--- src/rtl/rx_deser_pkg.sv ---
// Shared types and width helpers for the serial receive deserializer.
package rx_deser_pkg;

  // Frame assembly FSM states.
  typedef enum logic [1:0] {
    IDLE  = 2'd0,
    SHIFT = 2'd1,
    GAP   = 2'd2
  } state_e;

  // Width of a bit-count field able to hold 0..data_width.
  function automatic int cnt_width(input int data_width);
    return $clog2(data_width + 1);
  endfunction

  // Width of an occupancy counter able to hold 0..depth.
  function automatic int lvl_width(input int depth);
    return $clog2(depth + 1);
  endfunction

endpackage

--- src/rtl/rx_word_fifo.sv ---
// Registered word FIFO with a strobe that flags the newest entry as
// end-of-frame. The entry MSB is the "last" flag.
module rx_word_fifo #(
  parameter int WIDTH = 38,
  parameter int DEPTH = 4,
  parameter int LVL_W = $clog2(DEPTH + 1)
) (
  input  logic             clk,
  input  logic             reset,
  input  logic             push_i,
  input  logic [WIDTH-1:0] push_data_i,
  output logic             full_o,
  input  logic             pop_i,
  output logic             empty_o,
  output logic [WIDTH-1:0] head_o,
  output logic [LVL_W-1:0] level_o,
  input  logic             mark_last_i
);
  localparam int PTR_W = $clog2(DEPTH);

  logic [WIDTH-1:0] mem_q [DEPTH];
  logic [PTR_W-1:0] wr_ptr_q, rd_ptr_q;
  logic [LVL_W-1:0] cnt_q;
  logic             do_push, do_pop;

  assign empty_o = (cnt_q == '0);
  assign full_o  = (cnt_q == LVL_W'(DEPTH));
  assign do_pop  = pop_i && !empty_o;
  // A full FIFO still accepts a word when the head leaves in the same cycle.
  assign do_push = push_i && (!full_o || do_pop);
  assign level_o = cnt_q;
  // While empty, keep showing the entry that was popped last.
  assign head_o  = empty_o ? mem_q[rd_ptr_q - PTR_W'(1)] : mem_q[rd_ptr_q];

  // Storage, pointers and occupancy; retro-mark hits the newest entry.
  always_ff @(posedge clk or negedge reset) begin
    if (!reset) begin
      for (int i = 0; i < DEPTH; i++) mem_q[i] <= '0;
      wr_ptr_q <= '0;
      rd_ptr_q <= '0;
      cnt_q    <= '0;
    end else begin
      if (do_push) begin
        mem_q[wr_ptr_q] <= push_data_i;
        wr_ptr_q        <= wr_ptr_q + PTR_W'(1);
      end
      if (mark_last_i && !empty_o) mem_q[wr_ptr_q - PTR_W'(1)][WIDTH-1] <= 1'b1;
      if (do_pop) rd_ptr_q <= rd_ptr_q + PTR_W'(1);
      case ({do_push, do_pop})
        2'b10:   cnt_q <= cnt_q + LVL_W'(1);
        2'b01:   cnt_q <= cnt_q - LVL_W'(1);
        default: cnt_q <= cnt_q;
      endcase
    end
  end

endmodule

--- src/rtl/rx_deser_fifo.sv ---
// Serial-to-parallel receiver: assembles qualified bits into words, ends a
// frame on an idle gap (flushing any partial tail), buffers words in a FIFO
// and raises a sticky end-of-frame interrupt.
module rx_deser_fifo
  import rx_deser_pkg::*;
#(
  parameter int DATA_WIDTH = 32,
  parameter int FIFO_DEPTH = 4,
  parameter int IDLE_GAP   = 8,
  parameter bit MSB_FIRST  = 1'b0,
  parameter int CNT_W      = cnt_width(DATA_WIDTH)
) (
  input  logic                                clk,
  input  logic                                reset,
  input  logic                                bit_valid,
  input  logic                                bit_in,
  output logic                                rd_valid,
  input  logic                                rd_ready,
  output logic [DATA_WIDTH-1:0]               rd_data,
  output logic [CNT_W-1:0]                    rd_bits,
  output logic                                rd_last,
  output logic [lvl_width(FIFO_DEPTH)-1:0]    fifo_level,
  input  logic                                irq_en,
  input  logic                                irq_clear,
  output logic                                rx_irq,
  output logic                                overflow,
  output logic                                frame_done
);
  localparam int GAP_W = $clog2(IDLE_GAP + 1);
  localparam int EW    = DATA_WIDTH + CNT_W + 1;

  state_e                state_q, state_d;
  logic [DATA_WIDTH-1:0] sr_q, sr_d, sr_cap;
  logic [CNT_W-1:0]      bit_cnt_q, bit_cnt_d;
  logic [GAP_W-1:0]      gap_q, gap_d, gap_inc;
  logic                  push, eof, mark, drop, pop, full, empty;
  logic                  last_ok_q, frame_done_q, rx_irq_q, overflow_q;
  logic [EW-1:0]         push_ent, head;

  // Word with the incoming bit folded in; a zero bit count starts a fresh word.
  always_comb begin
    sr_cap = (bit_cnt_q == '0) ? '0 : sr_q;
    if (MSB_FIRST) begin
      sr_cap = {sr_cap[DATA_WIDTH-2:0], bit_in};
    end else begin
      for (int k = 0; k < DATA_WIDTH; k++)
        if (bit_cnt_q == CNT_W'(k)) sr_cap[k] = bit_in;
    end
  end

  // Idle count this cycle would reach if the gap continues.
  assign gap_inc = (state_q == GAP) ? gap_q + GAP_W'(1) : GAP_W'(1);

  // Frame FSM next state: capture, full-word push, idle-gap end of frame.
  always_comb begin
    state_d   = state_q;
    sr_d      = sr_q;
    bit_cnt_d = bit_cnt_q;
    gap_d     = gap_q;
    push      = 1'b0;
    push_ent  = '0;
    eof       = 1'b0;
    mark      = 1'b0;
    case (state_q)
      IDLE: begin
        if (bit_valid) begin
          sr_d      = sr_cap;
          bit_cnt_d = CNT_W'(1);
          gap_d     = '0;
          state_d   = SHIFT;
        end
      end
      SHIFT, GAP: begin
        if (bit_valid) begin
          sr_d    = sr_cap;
          gap_d   = '0;
          state_d = SHIFT;
          if (bit_cnt_q == CNT_W'(DATA_WIDTH - 1)) begin
            push      = 1'b1;
            push_ent  = {1'b0, CNT_W'(DATA_WIDTH), sr_cap};
            bit_cnt_d = '0;
          end else begin
            bit_cnt_d = bit_cnt_q + CNT_W'(1);
          end
        end else if (gap_inc == GAP_W'(IDLE_GAP)) begin
          eof       = 1'b1;
          state_d   = IDLE;
          gap_d     = '0;
          bit_cnt_d = '0;
          sr_d      = '0;
          if (bit_cnt_q != '0) begin
            push     = 1'b1;
            push_ent = {1'b1, bit_cnt_q, sr_q};
          end else begin
            // Only tag the final full word if it actually made it into the FIFO.
            mark = last_ok_q;
          end
        end else begin
          state_d = GAP;
          gap_d   = gap_inc;
        end
      end
      default: state_d = IDLE;
    endcase
  end

  assign pop  = !empty && rd_ready;
  assign drop = push && full && !pop;

  rx_word_fifo #(
    .WIDTH (EW),
    .DEPTH (FIFO_DEPTH),
    .LVL_W (lvl_width(FIFO_DEPTH))
  ) u_fifo (
    .clk         (clk),
    .reset       (reset),
    .push_i      (push),
    .push_data_i (push_ent),
    .full_o      (full),
    .pop_i       (rd_ready),
    .empty_o     (empty),
    .head_o      (head),
    .level_o     (fifo_level),
    .mark_last_i (mark)
  );

  // FSM state and status flags; a new set beats a same-cycle clear.
  always_ff @(posedge clk or negedge reset) begin
    if (!reset) begin
      state_q      <= IDLE;
      sr_q         <= '0;
      bit_cnt_q    <= '0;
      gap_q        <= '0;
      last_ok_q    <= 1'b0;
      frame_done_q <= 1'b0;
      rx_irq_q     <= 1'b0;
      overflow_q   <= 1'b0;
    end else begin
      state_q      <= state_d;
      sr_q         <= sr_d;
      bit_cnt_q    <= bit_cnt_d;
      gap_q        <= gap_d;
      if (push) last_ok_q <= !drop;
      frame_done_q <= eof;
      if (eof && irq_en)  rx_irq_q <= 1'b1;
      else if (irq_clear) rx_irq_q <= 1'b0;
      if (drop)           overflow_q <= 1'b1;
      else if (irq_clear) overflow_q <= 1'b0;
    end
  end

  assign rd_valid                   = !empty;
  assign {rd_last, rd_bits, rd_data} = head;
  assign frame_done                 = frame_done_q;
  assign rx_irq                     = rx_irq_q;
  assign overflow                   = overflow_q;

endmodule

--- config.mk ---
export PLATFORM = ihp-sg13g2
export DESIGN_NAME = rx_deser_fifo
export DESIGN_NICKNAME = d
export VERILOG_FILES = /design/src/rtl/rx_deser_pkg.sv /design/src/rtl/rx_word_fifo.sv /design/src/rtl/rx_deser_fifo.sv
export SDC_FILE = /design/constraint.sdc
export NUM_CORES = 1
export LEC_CHECK = 0
export BUFFER_PORTS_ARGS = -buffer_cell sg13g2_buf_2
export CAP_MARGIN = 20
export CELL_PAD_IN_SITES_DETAIL_PLACEMENT = 0
export CELL_PAD_IN_SITES_GLOBAL_PLACEMENT = 1
export CORE_AREA = 20 20 252 255
export CTS_BUF_LIST = sg13g2_buf_8
export CTS_CLUSTER_SIZE = 8
export DETAILED_ROUTE_END_ITERATION = 8
export DIE_AREA = 0 0 272 275
export GPL_ROUTABILITY_DRIVEN = 1
export PLACE_DENSITY_LB_ADDON = 0.08
export SYNTH_ARGS = -nofsm -noshare
export SYNTH_HDL_FRONTEND = slang
export SYNTH_HIERARCHICAL = 1
export SYNTH_SLANG_ARGS = --single-unit
--- constraint.sdc ---
create_clock -name clk -period 2.27 [get_ports clk]
set_clock_uncertainty 0.05 [all_clocks]
set_input_delay 0.227 -clock clk [delete_from_list [all_inputs] [get_ports clk]]
set_output_delay 0.227 -clock clk [all_outputs]
set_load 0.02 [all_outputs]
==> flow_summary.json, run 1 <==
{
  "syn_nets": 933,
  "dp_hpwl_um": 31000,
  "critPathMaxFanout": 8,
  "die_width_um": 272,
  "nets": 1097,
  "core_region_area_mm2": 0.0535,
  "antennaDiodeCount": 0,
  "tritoncts.num_buffers": 32,
  "yosys_register_bits": 211,
  "vias_per_cell": 7.12,
  "slew_headroom_pct": 76.6,
  "hold_violations": 0,
  "ios": 53,
  "worstPathRequired_ns": 2.37,
  "cp_top_family": "simple AND/OR/NAND/NOR gates",
  "yosysUniqueCellTypes": 36,
  "synthesized_netlist_cell_count": 926,
  "antenna_violating_nets_post_route": 0,
  "mappedNetlistArea_mm2": 0.0213,
  "drt_iter0_drc": 431,
  "cpPeakStageDelay_ns": 0.23,
  "synth_ff_type": "sg13g2_dfrbpq_1",
  "wl_um": 40800,
  "first_global_vias": 8587,
  "grt_overflow_total": 0,
  "tritoncts_sinks": 211,
  "die_height_um": 275,
  "timing.critical_path.slowest_stage_cell": "sg13g2_dfrbpq_1",
  "cts_tree": "done",
  "wire_length_of_the_first_global_routing_pass_um": 63300,
  "worst_ir_drop_vdd_mv": 5.10,
  "tightestPinTransition_ns": 0.588,
  "cp_num_buf_inv": 3,
  "worstSetupPathType": "reg -> reg",
  "fmax_ghz": 0.487,
  "cap_violations": 0,
  "gr-usage-metal2_pct": 17.2,
  "grt_setup_unrepaired": "false",
  "synth_top_cell_by_area": "sg13g2_dfrbpq_1",
  "power_density_mw_per_mm2": 333,
  "floorplan.initialDensity_pct": 39.9,
  "setup_total_negative_slack_ns": 0,
  "layout_worst_path_cycle_share_pct": 90.5,
  "row_count": 61,
  "route.detailed.drc": 0,
  "htree_num_levels": 2,
  "drv_fanout": 0,
  "synthDominantCellAreaShare_pct": 48.5,
  "antenna_violations_before_repair": 0,
  "worst_hold_margin_ns": 0.0777,
  "grt_util_all_layers_pct": 7.14,
  "cts.clk_slew.worst_paths_ns": 0.03,
  "synth_sequential_area_ratio_pct": 48.5,
  "syn2layout_area_growth_pct": 6.71,
  "drt_pass1_iterations": 4,
  "ys_warn_count": 4,
  "crit_arrival_ns": 2.16,
  "run_status": "finished clean",
  "fp.dieArea_mm2": 0.0748,
  "io_buffer_count": 52,
  "gr-usage-metal4_pct": 0,
  "timing.critical_path.cells": "and4_1, nand4_1, o21ai_1, inv_1, a21o_1, nor3_2, buf_8, buf_2, mux2_1",
  "setup_viol": 0,
  "avgSynthCellArea_um2": 23.0,
  "crit_path_start_kind": "flop",
  "fraction_of_final_layout_cells_sized_beyond_drive_strength_1_pct": 11.8,
  "hold_class": "in -> reg",
  "ctsRootBufferMaster": "sg13g2_buf_8",
  "vias": 7782,
  "layout_min_cycle_time_ns": 2.05,
  "drv_slew": 0,
  "clk_latency_worst_skew_pair_ns": 0.27,
  "yosys-top-cells-area": "sg13g2_dfrbpq_1 49%, sg13g2_mux2_1 16%, sg13g2_mux4_1 14%, sg13g2_o21ai_1 2.1%, sg13g2_buf_8 2.0%",
  "metal3_usage_grt_pct": 11.9,
  "grt.busiest_layer": "Metal2",
  "place.gp.congestion": 0.462,
  "wire_per_inst_um": 37.3,
  "critical_path.endpoint_type": "flop",
  "largest_net_degree_at_the_start_of_global_routing": 9,
  "cts_buffer_depth": 3,
  "well_tap_count": 0,
  "power_leakage_uw": 2.04
}
[final timing paths]
kind,slack [ns],cells past startpoint,to,startpoint
max,0.22,9,u_fifo/mem_q[69],gap_q[0]
min,0.08,2,state_q[1],bit_valid
max reg2reg,0.22,9,u_fifo/mem_q[69],gap_q[0]
min reg2reg,0.24,1,gap_q[3],gap_q[3]
max in group asynchronous,1.27,4,u_fifo/mem_q[108],reset
min in group asynchronous,0.29,2,u_fifo/mem_q[97],reset
[cells in the final DEF, fill, tap and decap left out, types with 3 or more instances in the layout]
master	count
sg13g2_o21ai_1	50
sg13g2_mux2_1	192
sg13g2_nor3_1	8
sg13g2_a221oi_1	9
sg13g2_a21oi_1	31
sg13g2_buf_2	74
sg13g2_buf_8	38
sg13g2_nand2_1	42
sg13g2_dfrbpq_1	211
sg13g2_nand2b_1	11
sg13g2_nor2b_1	13
sg13g2_buf_1	122
sg13g2_nand3_1	41
sg13g2_and2_1	41
sg13g2_and4_1	7
sg13g2_inv_1	37
sg13g2_xnor2_1	6
sg13g2_mux4_1	78
sg13g2_a21o_1	9
sg13g2_nor4_1	3
sg13g2_a22oi_1	13
sg13g2_buf_4	9
sg13g2_nor2_1	18
sg13g2_nand4_1	14
[logic make-up after synthesis]
logic type / share of synthesized area, %
mux: 30.3
flops: 48.5
compound gates: 5.33
simple gates: 8.97
buf+inv: 6.43
xor+xnor: 0.477
[state kept, by name, summed over array words and instances (netlist names), 2 cells and up]
register	flops
bit_cnt_q	6
sr_q	32
u_fifo/mem_q	156
gap_q	4
u_fifo/level_o	3
u_fifo/wr_ptr_q	2
state_q	2
u_fifo/rd_ptr_q	2
[metrics by stage]
stage | instances | setup WS [ns] | area (µm²) | power (µW) | util [%]
2_1_floorplan | 926 | 0.310 | 21300 | 5440 | -
6_report | 1093 | 0.216 | 22700 | 7570 | 42.5
4_1_cts | 1092 | 0.174 | 22700 | 7600 | 42.5
3_5_place_dp | 1055 | 0.127 | 21900 | 5600 | 41.0
5_1_grt | 1093 | 0.00517 | 22700 | 7790 | 42.5
3_3_place_gp | 1055 | 0.211 | 21900 | 5600 | 41.0
[synth_stat cells (3+ instances only)]
cell type and number:
sg13g2_a21o_1 9, sg13g2_a21oi_1 31, sg13g2_a221oi_1 9, sg13g2_a22oi_1 13
sg13g2_and2_1 41, sg13g2_and4_1 7, sg13g2_buf_1 30, sg13g2_buf_16 6
sg13g2_buf_2 21, sg13g2_buf_4 5, sg13g2_buf_8 18, sg13g2_dfrbpq_1 211
sg13g2_inv_1 34, sg13g2_mux2_1 192, sg13g2_mux4_1 78, sg13g2_nand2_1 42
sg13g2_nand2b_1 11, sg13g2_nand3_1 41, sg13g2_nand4_1 14, sg13g2_nor2_1 18
sg13g2_nor2b_1 13, sg13g2_nor3_1 8, sg13g2_nor4_1 3, sg13g2_o21ai_1 50
sg13g2_xnor2_1 6
[worst register-to-register path: stages (launching register included)]
cell and delay [ns]:
sg13g2_dfrbpq_1 0.23, sg13g2_and4_1 0.23, sg13g2_nand4_1 0.23, sg13g2_o21ai_1 0.22, sg13g2_inv_1 0.12, sg13g2_a21o_1 0.22, sg13g2_nor3_2 0.14, sg13g2_buf_8 0.13
sg13g2_buf_2 0.17, sg13g2_mux2_1 0.20
[report_power, final]
part / internal (µW) / switching (µW)
sequential: 5100 / 39.9
combinational: 127 / 282
clock: 1080 / 945
total: 6300 / 1270
[final cells by class]
type	instances	area, µm²
inverters	35	192
multi-input cells	600	9610
flip-flops and latches	211	10300
fillers	3118	30700
clock inverters	4	23.6
repair buffers	210	1810
clock buffers	33	778
[repair_timing]
item,4_1_cts,5_1_grt
endpoints found under the setup margin,0,7
hold buffers,0,0
gates resized for setup,0,0
setup buffers,0,1
[routing by layer]
| metal | vias to the layer above | routed length [µm] |
|---|---|---|
| Metal1 | 3997 | - |
| Metal5 | - | 0 |
| Metal4 | 0 | 348 |
| Metal3 | 77 | 18600 |
| Metal2 | 3708 | 21800 |
Power figures use the tool's default switching activity.
==> run 2: changes to the inputs <==
--- a/config.mk
+++ b/config.mk
@@ -16,6 +16,7 @@
 export DIE_AREA = 0 0 272 275
 export GPL_ROUTABILITY_DRIVEN = 1
 export PLACE_DENSITY_LB_ADDON = 0.08
+export SLEW_MARGIN = 20
 export SYNTH_ARGS = -nofsm -noshare
 export SYNTH_HDL_FRONTEND = slang
 export SYNTH_HIERARCHICAL = 1
==> constraint.sdc (replaced) <==
create_clock -name clk -period 2.27 [get_ports clk]
set_clock_uncertainty 0.05 [all_clocks]
set_input_delay 0.1135 -clock clk [delete_from_list [all_inputs] [get_ports clk]]
set_output_delay 0.1135 -clock clk [all_outputs]
set_load 0.02 [all_outputs]
==> flow_summary.json, run 2 (synthesis gave the netlist of run 1 again) <==
{
  "crit_path_start_kind": "flop",
  "post_cts_resized": 0,
  "clk_latency_worst_skew_pair_ns": 0.28,
  "grt.busiest_layer": "Metal2",
  "drt_pass1_iterations": 5,
  "worstSetupPathType": "reg -> reg",
  "place.detailed.instances": 1055,
  "tritoncts_sinks": 211,
  "cts_buffer_depth": 3,
  "wl_metal4_um": 375,
  "wire_per_inst_um": 37.2,
  "gr-usage-metal4_pct": 0,
  "layout_min_cycle_time_ns": 2.08,
  "layout_worst_path_cycle_share_pct": 91.8,
  "dpl-instance-area_mm2": 0.0218,
  "regMostFlops": "u_fifo/mem_q",
  "critical_path.endpoint_type": "flop",
  "wl_um": 40700,
  "critPathMaxFanout": 8,
  "setup_viol": 0,
  "vias": 7916,
  "ios": 53,
  "floorplan.initialDensity_pct": 39.9,
  "timing.reg2reg.worst_path_depth": 10,
  "dp_hpwl_um": 31100,
  "metal3_length_um": 18500,
  "worstPathRequired_ns": 2.38,
  "power_density_mw_per_mm2": 334,
  "slew_headroom_pct": 79.2,
  "fillers": 3131,
  "largest_register_ff_count": 156,
  "tritoncts.num_buffers": 32,
  "gr-usage-metal2_pct": 17.0,
  "ctsRootBufferMaster": "sg13g2_buf_8",
  "worst_hold_margin_ns": 0.0238,
  "power_leakage_uw": 2.04,
  "stdcell_area_mm2": 0.0227,
  "fmax_ghz": 0.480,
  "syn2layout_area_growth_pct": 6.53,
  "reg.largest.list": "u_fifo/mem_q x156, sr_q x32, bit_cnt_q x6",
  "nets": 1101,
  "cap_violations": 0,
  "vias_per_cell": 7.24,
  "grt_setup_unrepaired": "false",
  "cts.clk_slew.worst_paths_ns": 0.04,
  "largest_net_degree_at_the_start_of_global_routing": 9,
  "well_tap_count": 0,
  "hold_class": "in -> reg",
  "drv_fanout": 0,
  "endpoint": "u_fifo/mem_q[62]",
  "antennaDiodeCount": 0,
  "crit-reg2reg-launch": "bit_cnt_q[4]",
  "core_region_area_mm2": 0.0535,
  "die_width_um": 272,
  "ff2ff_setup_slack_ns": 0.19,
  "wl_metal2_um": 21800,
  "first_global_vias": 8447,
  "row_count": 61,
  "worst_ir_drop_vdd_mv": 4.03,
  "regToRegEndpoint": "u_fifo/mem_q[62]",
  "setup.worst_path.start": "bit_cnt_q[4]",
  "htree_num_levels": 2,
  "drt_iter0_drc": 341,
  "antenna_violating_nets_post_route": 0,
  "fp.dieArea_mm2": 0.0748,
  "place.gp.congestion": 0.462,
  "tightestPinTransition_ns": 0.521,
  "route.detailed.drc": 0,
  "antenna_violations_before_repair": 0,
  "metal3_usage_grt_pct": 11.6,
  "die_height_um": 275,
  "run_status": "finished clean",
  "setup_total_negative_slack_ns": 0,
  "layout_commonest_cell": "sg13g2_dfrbpq_1",
  "grt_overflow_total": 0,
  "final_cells": 1094,
  "drv_slew": 0,
  "cts_tree": "done",
  "wire_length_of_the_first_global_routing_pass_um": 62300,
  "layout_common_cells": "211 x sg13g2_dfrbpq_1, 192 x sg13g2_mux2_1, 130 x sg13g2_buf_1, 78 x sg13g2_mux4_1, 75 x sg13g2_buf_2",
  "hold_violations": 0,
  "crit_arrival_ns": 2.19,
  "fraction_of_final_layout_cells_sized_beyond_drive_strength_1_pct": 11.1,
  "io_buffer_count": 52,
  "grt_util_all_layers_pct": 7.03,
  "final_standard_cell_utilization_of_the_core_pct": 42.5
}
-- run 2: through the flow --
step / worst slack (ns) / total power [µW]
final: 0.187 / 7580
after CTS: 0.0588 / 7610
after detailed placement: 0.0648 / 5610
after floorplan: 0.310 / 5440
after global placement: 0.139 / 5600
after global routing: 0.0352 / 7780
-- run 2: timing repair --
item,in CTS,in global routing
hold buffers,4,0
setup endpoints to repair,0,81
setup buffers,0,1
endpoints found under the hold margin,3,0
-- run 2: layout make-up --
class	instances	area [µm²]	share of cell area, %
inverter	35	192	0.847
clock buffer	33	778	3.43
sequential	211	10300	45.5
timing repair buffer	214	1780	7.84
multi-input combinational	600	9610	42.3
clock inverter	1	10.9	0.0480
-- run 2: critical path: stages, from the launching register on --
cell and delay [ns]:
sg13g2_dfrbpq_1 0.27, sg13g2_nor2b_1 0.26, sg13g2_nand4_1 0.19, sg13g2_o21ai_1 0.07
sg13g2_buf_2 0.13, sg13g2_inv_1 0.06, sg13g2_a21o_1 0.20, sg13g2_nor3_2 0.11
sg13g2_buf_2 0.21, sg13g2_buf_2 0.20, sg13g2_mux2_1 0.19
-- run 2: how the worst min path moves through the flow --
stage                     depth (start not counted)           end    start
after CTS                                         3       sr_q[1]   bit_in
after global routing                              3       sr_q[1]   bit_in
after global placement                            2       sr_q[0]  sr_q[0]
final                                             3       sr_q[1]   bit_in
after detailed placement                          2       sr_q[0]  sr_q[0]
after floorplan                                   0  bit_cnt_q[0]    reset
-- run 2: per-layer routing --
layer | vias up | part of all wire [%]
Metal1 | 4016 | -
Metal2 | 3794 | 54
Metal3 | 102 | 45
Metal4 | 4 | 0.92
Metal5 | - | 0.047
-- run 2: power by group --
group          switching [µW]  internal (µW)  total [µW]
Clock                     952           1080        2030
Combinational             289            127         416
Sequential               40.8           5100        5140
Total                    1280           6300        7580
